$ cat src/rtl/egress_port_tx.sv
// rtl/egress_port_tx.sv - FIFO-to-stream egress transmitter with SOP/EOP framing checks and packet counter
// Optional feature macro: INTER_PKT_GAP_EN (idle gap of IPG_CYCLES clocks after every accepted EOP).
module egress_port_tx #(
  parameter int FIFO_W     = 34,
  parameter int DATA_W     = 32,
  parameter int CNT_W      = 16,
  parameter int IPG_CYCLES = 12
) (
  input  logic              clk,
  input  logic              reset,
  output logic              rdEnable,
  input  logic [FIFO_W-1:0] fifo_outData,
  input  logic              fifo_empty,
  output logic              tx_valid,
  output logic [DATA_W-1:0] tx_data,
  output logic              tx_sop,
  output logic              tx_eop,
  input  logic              tx_ready,
  output logic [CNT_W-1:0]  pkt_count,
  output logic              err_framing
);

  if (FIFO_W != DATA_W + 2 || IPG_CYCLES < 1) begin : g_bad_cfg
    $error("egress_port_tx: FIFO_W must equal DATA_W+2 and IPG_CYCLES must be at least 1");
  end

  typedef enum logic [1:0] {
    S_IDLE    = 2'd0,
    S_RD_WAIT = 2'd1,
    S_HOLD    = 2'd2,
    S_GAP     = 2'd3
  } state_t;

  state_t state;
  state_t state_n;
  logic   in_pkt;

  logic              w_sop;
  logic              w_eop;
  logic [DATA_W-1:0] w_data;
  logic              orphan;
  logic              accept;

  assign w_sop  = fifo_outData[FIFO_W-1];
  assign w_eop  = fifo_outData[FIFO_W-2];
  assign w_data = fifo_outData[DATA_W-1:0];
  assign orphan = !in_pkt && !w_sop;
  assign accept = tx_valid && tx_ready;

`ifdef INTER_PKT_GAP_EN
  localparam int GAP_W = $clog2(IPG_CYCLES + 1);
  logic [GAP_W-1:0] gap_cnt;

  always_ff @(posedge clk or negedge reset) begin
    if (!reset) begin
      gap_cnt <= '0;
    end else if (state == S_GAP) begin
      gap_cnt <= gap_cnt + GAP_W'(1);
    end else begin
      gap_cnt <= '0;
    end
  end
`endif

  always_ff @(posedge clk or negedge reset) begin
    if (!reset) begin
      state <= S_IDLE;
    end else begin
      state <= state_n;
    end
  end

  always_comb begin
    state_n = state;
    case (state)
      S_IDLE: begin
        if (!fifo_empty) state_n = S_RD_WAIT;
      end
      S_RD_WAIT: begin
        state_n = orphan ? S_IDLE : S_HOLD;
      end
      S_HOLD: begin
        if (accept) begin
          if (!fifo_empty) state_n = S_RD_WAIT;
          else             state_n = S_IDLE;
`ifdef INTER_PKT_GAP_EN
          if (tx_eop) state_n = S_GAP;
`endif
        end
      end
`ifdef INTER_PKT_GAP_EN
      S_GAP: begin
        if (gap_cnt == GAP_W'(IPG_CYCLES - 1)) state_n = S_IDLE;
      end
`endif
      default: state_n = S_IDLE;
    endcase
  end

  // The read strobe must agree exactly with the transitions into RD_WAIT above.
  always_comb begin
    rdEnable = 1'b0;
    case (state)
      S_IDLE: rdEnable = !fifo_empty;
      S_HOLD: begin
        rdEnable = accept && !fifo_empty;
`ifdef INTER_PKT_GAP_EN
        if (tx_eop) rdEnable = 1'b0;
`endif
      end
      default: rdEnable = 1'b0;
    endcase
    if (!reset) rdEnable = 1'b0;
  end

  always_ff @(posedge clk or negedge reset) begin
    if (!reset) begin
      tx_valid    <= 1'b0;
      tx_data     <= '0;
      tx_sop      <= 1'b0;
      tx_eop      <= 1'b0;
      in_pkt      <= 1'b0;
      pkt_count   <= '0;
      err_framing <= 1'b0;
    end else begin
      err_framing <= 1'b0;
      case (state)
        S_RD_WAIT: begin
          // A second SOP is flagged but still starts a fresh packet.
          err_framing <= orphan || (w_sop && in_pkt);
          if (!orphan) begin
            tx_valid <= 1'b1;
            tx_data  <= w_data;
            tx_sop   <= w_sop;
            tx_eop   <= w_eop;
          end
        end
        S_HOLD: begin
          if (accept) begin
            tx_valid <= 1'b0;
            in_pkt   <= (tx_sop || in_pkt) && !tx_eop;
            if (tx_eop) pkt_count <= pkt_count + CNT_W'(1);
          end
        end
        default: ;
      endcase
    end
  end

endmodule

$ cat config.mk
export PLATFORM = asap7
export DESIGN_NAME = egress_port_tx
export DESIGN_NICKNAME = d
export VERILOG_FILES = /design/src/rtl/egress_port_tx.sv
export SDC_FILE = /design/constraint.sdc
export NUM_CORES = 1
export LEC_CHECK = 0
export BUFFER_PORTS_ARGS = -buffer_cell BUFx4_ASAP7_75t_R
export CORE_MARGIN = 1
export CORE_UTILIZATION = 56
export CORNER = WC
export DETAILED_ROUTE_END_ITERATION = 10
export PLACE_DENSITY = 0.87
export SYNTH_ARGS = -nofsm -noshare
export SYNTH_HDL_FRONTEND = slang
export SYNTH_SLANG_ARGS = --single-unit
export TNS_END_PERCENT = 30
$ cat constraint.sdc
# times in ps, capacitances in fF
create_clock -name clk -period 610 [get_ports clk]
set_clock_uncertainty 10 [all_clocks]
set_input_delay 122 -clock clk [delete_from_list [all_inputs] [get_ports clk]]
set_output_delay 122 -clock clk [all_outputs]
set_load 10 [all_outputs]
==> qor.log, run 1 <==
INFO  layout         antenna_cells_inserted=0
INFO  critical_path  crit_chain=INVx1 -> AO21x1 -> AND3x1 -> AND2x2 -> BUFx4
INFO  status         result_of_the_run=finished, final reports clean
INFO  clock_network  cts.htree.levels=2
INFO  layout         design.final.nets=422
INFO  route          drtIter0Drc=69
INFO  run            maxCapViolations=0
INFO  synth          synth_top_cell_area_share=0.576
INFO  placed_design  place_area=48.9µm²
INFO  synth          syn_avg_cell_area=0.151µm²
INFO  critical_path  worst_r2r_startpoint=pkt_count[1]
INFO  clock_network  tritoncts_buffer_count=5
INFO  clock_network  clock_tree.buffer_depth=2
INFO  route          routed-wl-m3=326µm
INFO  global_routing groute.usage.overall=0.0863
INFO  layout         area_growth_syn_to_layout=37.2%
INFO  critical_path  setup.worst_path.end_class=primary output
INFO  global_routing grt_start_max_net_pins=36
INFO  route          wl=686µm
INFO  sta            report.final.slew_viol_count=0
INFO  global_routing grt_pass1_wl=1110µm
INFO  critical_path  reg2regPathDepth=4
INFO  route          dr_wl_m4=69µm
INFO  clock_network  post_cts.repair.setup_buffers=0
INFO  critical_path  cp.buffers_inverters=2
INFO  critical_path  worst_path_slowest_cell=DFFASRHQNx1
INFO  floorplan      std_cell_rows=29
INFO  layout         drive_gt1_frac=0.390
INFO  layout         postLayoutCellArea=49.7µm²
INFO  critical_path  reg2reg_to=pkt_count[10]
INFO  synth          synth-adder-area-share=0
INFO  synth          synthSimpleGateAreaFrac=0.157
INFO  synth          synthArstFlopShare=1.00
INFO  synth          synth_compound_area_frac=0.107
INFO  route          drt-m2-wl=230µm
INFO  clock_network  worstSkewPairLatency=86ps
INFO  sta            number_of_hold_violations_in_the_final_report=0
INFO  floorplan      die-area=101µm²
INFO  floorplan      top_level_ports=91
INFO  clock_network  tritoncts_clock_tree=done
INFO  synth          syn-instance-count=240
INFO  power          ir_worst_vdd=2810µV
INFO  clock_network  cts-hold-fix-buffers=0
INFO  power          power.leakage=0.468µW
INFO  critical_path  critical_path.max_stage_delay=127ps
INFO  sta            time_the_worst_path_needs_with_i_o_delays_and_setup=542ps
INFO  critical_path  crit_path_start_kind=flip-flop
INFO  clock_network  post_cts_resized=0
INFO  synth          count_leader_synth=INVx1
INFO  synth          yosys_most_used_dff=DFFASRHQNx1
INFO  synth          synth-seq-cells=55
INFO  critical_path  crit_fanout=5
INFO  floorplan      chipHeight=10.0µm
INFO  critical_path  worstPathRequired=478ps
INFO  sta            timing.fmax=1840MHz
INFO  critical_path  worst_ep_arrival_time=410ps
INFO  power          power_density=9760mW/mm²
INFO  clock_network  cts_num_sinks=55
INFO  global_routing globalRoute.totalOverflow=0
INFO  route          via_per_inst=5.73
INFO  placed_design  hpwl=534µm
INFO  global_routing grt_pass1_vias=2488
INFO  placed_design  port_buffers=90
INFO  sta            fin_crit_sh=0.889
INFO  sta            setup_total_negative_slack=0ps
INFO  critical_path  crit_family=flip-flops
INFO  floorplan      chipWidth=10.0µm
INFO  route          wl_per_cell=1.55µm
INFO  route          antenna_violating_nets_post_route=0
INFO  clock_network  cts_root_buffer=BUFx2
INFO  synth          synth_xor_area_frac=0.0689
INFO  synth          synth.lib_cells_used.distinct=19
INFO  layout         finalCoreUtilization=0.794
INFO  clock_network  clk_transition_reported_paths=69ps
INFO  critical_path  ff2ff_setup_slack=122ps
INFO  route          drc=0
INFO  floorplan      initial_cell_density_of_the_core=0.579
INFO  synth          synth.yosys.warnings=1
INFO  synth          synthDominantAreaCellType=DFFASRHQNx1
INFO  power          totalPowerFinal=485µW
INFO  sta            finalSetupViolCount=0
INFO  floorplan      core=62.6µm²
INFO  route          num_vias=2539
INFO  synth          seq_area_frac_synth=0.576
INFO  critical_path  timing.setup.critical_path_class=flip-flop to primary output
INFO  sta            worst_slew_margin_rel=0.404
INFO  route          detail_route.first_pass.iterations=4
INFO  synth          synth.cell_area=36.2µm²
INFO  synth          synth.area.top_cells=DFFASRHQNx1 58%, AND2x2 8.9%, AO21x1 8.5%
INFO  worst_hold_path hold_path.class=input pin to async pin
INFO  placed_design  gp_congestion=0.536
INFO  synth          synth_comb_area_leader=simple AND/OR/NAND/NOR gates
INFO  synth          synth_common_cells=58 x INVx1, 55 x DFFASRHQNx1, 37 x AND2x2, 35 x AO21x1, 9 x OR4x1
INFO  sta            grt_setup_unrepaired=no
INFO  sta            max_slew.worst_pin.slew=191ps
cells in the final DEF (no fill, tap or decap), types with 2 or more instances in the layout:
cell	instances
INVx1	57
BUFx2	8
BUFx8	2
OR4x1	9
TIEHIx1	55
AO21x1	35
AND3x1	2
OAI21x1	3
XNOR2x2	8
DFFASRHQNx1	55
OR3x1	5
AND2x2	37
OR5x1	7
XNOR2x1	6
BUFx4	90
logic make-up (layout without fill, tap and decap cells):
group,after synthesis,after routing
xor gates and xnor gates,15,15
other,1,55
AOI/OAI and AO/OA,41,41
and+or+nand+nor,61,61
DFF,55,55
buffers and inverters,67,158
cell type report:
type                    instances  area (µm²)
inverters                      58        2.55
multi-input cells             117        12.0
well taps                      58        1.69
fillers                       297        12.9
repair buffers                 92        9.33
tie cells                      55        2.41
flip-flops and latches         55        20.8
clock buffers                   8       0.787
worst max-delay path by stage:
| stage | start | to | slack, ps | cells after the start |
|---|---|---|---|---|
| after CTS | tx_valid | rdEnable | 68 | 5 |
| after detailed placement | fifo_outData[33] | state[1] | 130 | 5 |
| final | tx_valid | rdEnable | 68 | 5 |
| after global routing | tx_valid | rdEnable | 54 | 5 |
| after floorplan | tx_valid | rdEnable | 134 | 4 |
| after global placement | fifo_outData[33] | state[1] | 134 | 5 |
power breakdown:
part / total [µW] / internal, µW / switching [µW] / leakage, µW
Clock: 40.6 / 16.5 / 24.1 / 0.0123
Combinational: 295 / 112 / 183 / 0.325
Sequential: 149 / 128 / 20.4 / 0.131
metal layers:
metal  vias to the layer above  GRT usage  share of wire
M4                          65     0.0273           0.10
M7                           -          0              0
M6                           0          0              0
M3                         188      0.170           0.48
M1                         965          -              -
M5                           0     0.0451          0.087
M2                        1321      0.183           0.34
registers in the layout, indices dropped and copies added, names as in the netlist:
name	count
in_pkt	1
tx_data	32
tx_eop	1
tx_sop	1
pkt_count	16
state	2
tx_valid	1
err_framing	1
stage by stage:
step	instances	setup WS [ps]	hold slack (ps)
final	443	67.9	27.0
after global routing	443	54.4	21.1
after CTS	443	68.2	27.2
after detailed placement	435	130	93.6
after global placement	435	134	90.5
after floorplan	294	134	83.8
worst register-to-register path: stages (launching register included):
cell and delay, ps:
DFFASRHQNx1 129, OR4x1 66, OR5x1 125, OR5x1 88
XNOR2x2 46
(Power assumes the default switching activity.)
==> run 2, diff against run 1 <==
--- a/config.mk
+++ b/config.mk
@@ -6,6 +6,7 @@
 export NUM_CORES = 1
 export LEC_CHECK = 0
 export BUFFER_PORTS_ARGS = -buffer_cell BUFx4_ASAP7_75t_R
+export CORE_ASPECT_RATIO = 1.4
 export CORE_MARGIN = 1
 export CORE_UTILIZATION = 56
 export CORNER = WC
==> qor.log, run 2 (same netlist as run 1, synthesis figures left out) <==
INFO  status         result_of_the_run=finished, final reports clean
INFO  layout         design.final.nets=422
INFO  layout         multi_input_area=12.0µm²
INFO  route          via_per_inst=5.72
INFO  placed_design  gp_congestion=0.568
INFO  sta            time_the_worst_path_needs_with_i_o_delays_and_setup=535ps
INFO  run            maxCapViolations=0
INFO  layout         final-seq-area=20.8µm²
INFO  power          power.leakage=0.463µW
INFO  placed_design  hpwl=542µm
INFO  layout         largestRegisters=tx_data: 32 flops, pkt_count: 16 flops, state: 2 flops
INFO  floorplan      initial_cell_density_of_the_core=0.584
INFO  placed_design  place_area=49.2µm²
INFO  critical_path  worst_ep_arrival_time=403ps
INFO  clock_network  cts_root_buffer=BUFx2
INFO  clock_network  cts-hold-fix-buffers=0
INFO  clock_network  cts.htree.levels=2
INFO  route          wl=705µm
INFO  clock_network  cts_num_sinks=55
INFO  global_routing globalRoute.totalOverflow=0
INFO  placed_design  port_buffers=90
INFO  route          wl_per_cell=1.56µm
INFO  floorplan      core=62.0µm²
INFO  floorplan      die-area=101µm²
INFO  floorplan      chipHeight=11.5µm
INFO  sta            timing.fmax=1870MHz
INFO  layout         fill_cells=323
INFO  sta            number_of_hold_violations_in_the_final_report=0
INFO  sta            finalSetupViolCount=0
INFO  power          power_density=9620mW/mm²
INFO  layout         most_common_library_cell_in_the_layout_ignoring_fill_and_taps=BUFx4
INFO  sta            fin_crit_sh=0.877
INFO  sta            report.final.slew_viol_count=0
INFO  layout         most-common-layout-cells=90 x BUFx4, 57 x INVx1, 55 x DFFASRHQNx1, 55 x TIEHIx1, 37 x AND2x2
INFO  clock_network  tritoncts_buffer_count=5
INFO  global_routing grt_pass1_vias=2486
INFO  route          detail_route.first_pass.iterations=2
INFO  critical_path  crit_path_start_kind=flip-flop
INFO  clock_network  post_cts_resized=0
INFO  sta            setup_total_negative_slack=0ps
INFO  critical_path  crit_fanout=5
INFO  sta            worst_slew_margin_rel=0.221
INFO  clock_network  post_cts.repair.setup_buffers=0
INFO  sta            grt_setup_unrepaired=no
INFO  global_routing grt_pass1_wl=1160µm
INFO  power          ir_worst_vdd=2320µV
INFO  layout         largest_register_ff_count=32
INFO  clock_network  tritoncts_clock_tree=done
INFO  clock_network  clk_transition_reported_paths=75ps
INFO  layout         postLayoutCellArea=49.7µm²
INFO  route          antenna_violating_nets_post_route=0
INFO  layout         drive_gt1_frac=0.390
INFO  clock_network  clock_tree.buffer_depth=2
INFO  clock_network  worstSkewPairLatency=87ps
INFO  floorplan      top_level_ports=91
INFO  layout         antenna_cells_inserted=0
INFO  route          drc=0
INFO  critical_path  timing.setup.critical_path_class=flip-flop to primary output
INFO  global_routing grt_start_max_net_pins=39
INFO  critical_path  setup.worst_path.end_class=primary output
INFO  critical_path  worstPathRequired=478ps
INFO  global_routing groute.usage.overall=0.0884
INFO  layout         max_flop_register=tx_data
INFO  sta            max_slew.worst_pin.slew=249ps
INFO  floorplan      std_cell_rows=34
INFO  floorplan      chipWidth=8.80µm
INFO  route          num_vias=2593
INFO  layout         area_growth_syn_to_layout=37.4%
INFO  worst_hold_path hold_path.class=input pin to async pin
INFO  route          drtIter0Drc=39
[run 2: layout make-up]
class	instances	share of cell area
Multi-Input combinational cell	117	0.242
Inverter	58	0.0513
Tap cell	68	0.0399
Sequential cell	55	0.419
Clock buffer	6	0.00879
Clock inverter	2	0.00293
Timing Repair Buffer	92	0.188
Tie cell	55	0.0484
[run 2: final timing paths]
check	cells past startpoint	start	slack (ps)	to
max in group asynchronous	2	reset	386	tx_data[29]
worst min-delay path	1	reset	18	tx_data[6]
worst max register to register	4	pkt_count[1]	125	pkt_count[10]
min in group clk	2	fifo_outData[12]	51	tx_data[12]
worst min register to register	2	pkt_count[15]	89	pkt_count[15]
worst max-delay path	5	tx_valid	75	rdEnable
[run 2: metrics by stage]
step	util	hold slack, ps	setup slack (ps)	power (µW)	cells
after detailed placement	0.793	91.1	135	447	445
after global placement	0.793	91.1	140	444	445
after global routing	0.803	11.3	57.2	492	453
after CTS	0.803	17.1	76.4	480	453
after floorplan	-	83.8	134	375	294
final	0.803	18.5	75.1	478	453
[run 2: power breakdown]
| group | internal [µW] | total, µW | switching (µW) |
|---|---|---|---|
| Sequential | 128 | 148 | 19.9 |
| Clock | 9.11 | 34.5 | 25.3 |
| Combinational | 112 | 296 | 184 |
[run 2: routing by layer]
layer	vias up	share of wire	wire length, µm	track usage
M1	965	-	-	-
M2	1355	0.32	227	0.191
M5	0	0.091	64	0.0500
M4	60	0.10	73	0.0273
M6	0	0	0	0
M3	213	0.48	340	0.170
M7	-	0	0	0
[run 2: critical path: stages (launching register included)]
cell         delay [ps]
DFFASRHQNx1         127
INVx1                35
AO21x1               32
AND3x1               40
AND2x2               32
BUFx4                50
==> run 3, diff against run 2 <==
--- a/config.mk
+++ b/config.mk
@@ -5,13 +5,14 @@
 export SDC_FILE = /design/constraint.sdc
 export NUM_CORES = 1
 export LEC_CHECK = 0
+export ABC_AREA = 1
 export BUFFER_PORTS_ARGS = -buffer_cell BUFx4_ASAP7_75t_R
 export CORE_ASPECT_RATIO = 1.4
 export CORE_MARGIN = 1
 export CORE_UTILIZATION = 56
 export CORNER = WC
 export DETAILED_ROUTE_END_ITERATION = 10
-export PLACE_DENSITY = 0.87
+export PLACE_DENSITY_LB_ADDON = 0.08
 export SYNTH_ARGS = -nofsm -noshare
 export SYNTH_HDL_FRONTEND = slang
 export SYNTH_SLANG_ARGS = --single-unit
==> qor.log, run 3 <==
INFO  synth          synth_xor_area_frac=0.0321
INFO  clock_network  post_cts_resized=0
INFO  route          drc=0
INFO  sta            max_slew.worst_pin.slew=208ps
INFO  clock_network  cts_root_buffer=BUFx2
INFO  route          antenna_violating_nets_post_route=0
INFO  critical_path  crit_fanout=3
INFO  placed_design  hpwl=600µm
INFO  sta            hold_ws=23.6ps
INFO  clock_network  tritoncts_clock_tree=done
INFO  synth          synth.area.top_cells=DFFASRHQNx1 49%, AND2x4 9.7%, AO21x2 6.8%
INFO  critical_path  worst_ep_arrival_time=400ps
INFO  sta            finalSetupViolCount=0
INFO  layout         max_flop_register=tx_data
INFO  layout         largest_register_ff_count=32
INFO  critical_path  crit_family=flip-flops
INFO  sta            report.final.slew_viol_count=0
INFO  sta            fin_crit_sh=0.872
INFO  clock_network  cts-hold-fix-buffers=0
INFO  clock_network  cts.htree.levels=2
INFO  route          wl_per_cell=1.49µm
INFO  synth          synthSimpleGateAreaFrac=0.259
INFO  synth          synthDominantAreaCellType=DFFASRHQNx1
INFO  synth          synth_comb_area_leader=simple AND/OR/NAND/NOR gates
INFO  route          wl=738µm
INFO  critical_path  crit_chain=NAND2x1 -> AO21x1 -> AND3x1 -> BUFx4
INFO  status         result_of_the_run=finished, final reports clean
INFO  critical_path  worstPathRequired=478ps
INFO  synth          seq_area_frac_synth=0.493
INFO  floorplan      core=72.8µm²
INFO  synth          synth_common_cells=56 x INVx1, 55 x DFFASRHQNx1, 28 x AND2x4, 28 x AO21x2, 23 x NOR2x1
INFO  synth          yosys_most_used_dff=DFFASRHQNx1
INFO  layout         drive_gt1_frac=0.436
INFO  global_routing globalRoute.totalOverflow=0
INFO  sta            timing.fmax=1880MHz
INFO  clock_network  post_cts.repair.setup_buffers=0
INFO  synth          synth-seq-cells=55
INFO  layout         area_growth_syn_to_layout=31.6%
INFO  power          power_density=8820mW/mm²
INFO  layout         most-common-layout-cells=90 x BUFx4, 56 x INVx1, 55 x DFFASRHQNx1, 55 x TIEHIx1
INFO  critical_path  setup.worst_path.end_class=primary output
INFO  synth          synth.lib_cells_used.distinct=27
INFO  critical_path  crit_path_start_kind=flip-flop
INFO  layout         largestRegisters=tx_data: 32 flops, pkt_count: 16 flops, state: 2 flops
INFO  floorplan      die-area=115µm²
INFO  synth          synth_top_cell_area_share=0.493
INFO  placed_design  gp_congestion=0.554
INFO  floorplan      std_cell_rows=37
INFO  power          power.leakage=0.601µW
INFO  synth          syn-instance-count=275
INFO  floorplan      top_level_ports=91
INFO  clock_network  clk_transition_reported_paths=70ps
INFO  route          via_per_inst=5.34
INFO  synth          synth.yosys.warnings=1
INFO  floorplan      chipWidth=9.34µm
INFO  global_routing grt_pass1_vias=2790
INFO  route          drtIter0Drc=50
INFO  synth          synth-adder-area-share=0
INFO  layout         design.final.nets=460
INFO  sta            grt_setup_unrepaired=no
INFO  sta            worst_slew_margin_rel=0.349
INFO  sta            setup_total_negative_slack=0ps
INFO  synth          synthArstFlopShare=1.00
INFO  placed_design  port_buffers=90
INFO  critical_path  timing.setup.critical_path_class=flip-flop to primary output
INFO  sta            time_the_worst_path_needs_with_i_o_delays_and_setup=532ps
INFO  critical_path  cp.buffers_inverters=1
INFO  clock_network  tritoncts_buffer_count=5
INFO  worst_hold_path hold_path.class=input pin to async pin
INFO  layout         most_common_library_cell_in_the_layout_ignoring_fill_and_taps=BUFx4
INFO  global_routing grt_start_max_net_pins=34
INFO  synth          syn_avg_cell_area=0.154µm²
INFO  floorplan      chipHeight=12.3µm
INFO  critical_path  critical_path.max_stage_delay=123ps
INFO  clock_network  cts_num_sinks=55
INFO  global_routing grt_pass1_wl=1210µm
INFO  route          detail_route.first_pass.iterations=3
INFO  floorplan      initial_cell_density_of_the_core=0.580
INFO  synth          count_leader_synth=INVx1
INFO  power          ir_worst_vdd=3410µV
INFO  route          num_vias=2650
INFO  synth          synth_compound_area_frac=0.114
INFO  clock_network  worstSkewPairLatency=87ps
INFO  layout         antenna_cells_inserted=0
INFO  synth          synth.cell_area=42.3µm²
INFO  run            maxCapViolations=0
INFO  critical_path  worst_path_slowest_cell=DFFASRHQNx1
INFO  global_routing groute.usage.overall=0.0825
INFO  clock_network  clock_tree.buffer_depth=2
INFO  sta            number_of_hold_violations_in_the_final_report=0
## run 3: final timing paths
path	start	to	slack (ps)	cells past startpoint
max	state[0]	rdEnable	78	4
min in group clk	fifo_outData[2]	tx_data[2]	54	2
max in group asynchronous	reset	tx_data[13]	394	2
min reg2reg	pkt_count[15]	pkt_count[15]	77	1
min	reset	tx_data[29]	24	1
max reg2reg	state[0]	tx_data[17]	175	6
## run 3: per-layer routing
layer / GRT usage / routed length [µm] / vias up
M1: - / - / 1040
M2: 0.150 / 218 / 1406
M3: 0.173 / 382 / 149
M4: 0.0396 / 75 / 55
M5: 0.0445 / 61 / 0
M6: 0 / 0 / 0
M7: 0 / 0 / -
## run 3: area by class of cell
class	instances	area [µm²]
inverter	61	2.80
clock buffer	7	0.744
timing repair buffer	94	9.55
tap	74	2.16
fill	388	17.2
tie	55	2.41
multi-input combinational	150	17.1
sequential	55	20.8
## run 3: cells by family after synthesis
logic type                Yosys count
AOI/OAI and AO/OA                  47
other                               1
xor gates and xnor gates            8
DFF                                55
buffers and inverters              69
and+or+nand+nor                    95
## run 3: worst reg2reg max path: stages (launching register included)
cell and delay, ps:
DFFASRHQNx1 116, INVx3 23, NAND2x2 24, AO21x2 90
BUFx2 84, AND2x4 40, AO21x2 22
## run 3: where the power goes
| group | total [µW] | internal [µW] | leakage, µW | switching (µW) |
|---|---|---|---|---|
| combinational | 313 | 127 | 0.457 | 185 |
| sequential | 137 | 123 | 0.132 | 14.1 |
| clock | 40.7 | 16.4 | 0.0123 | 24.3 |
| total | 491 | 266 | 0.601 | 224 |
## run 3: through the flow
stage	instances	utilization	power [µW]	area [µm²]	setup WS, ps
2_1_floorplan	329	-	394	44.6	181
3_3_place_gp	489	0.754	452	54.9	142
3_5_place_dp	489	0.754	454	54.9	139
4_1_cts	496	0.764	493	55.6	74.8
5_1_grt	496	0.764	505	55.6	60.7
6_report	496	0.764	491	55.6	78.3
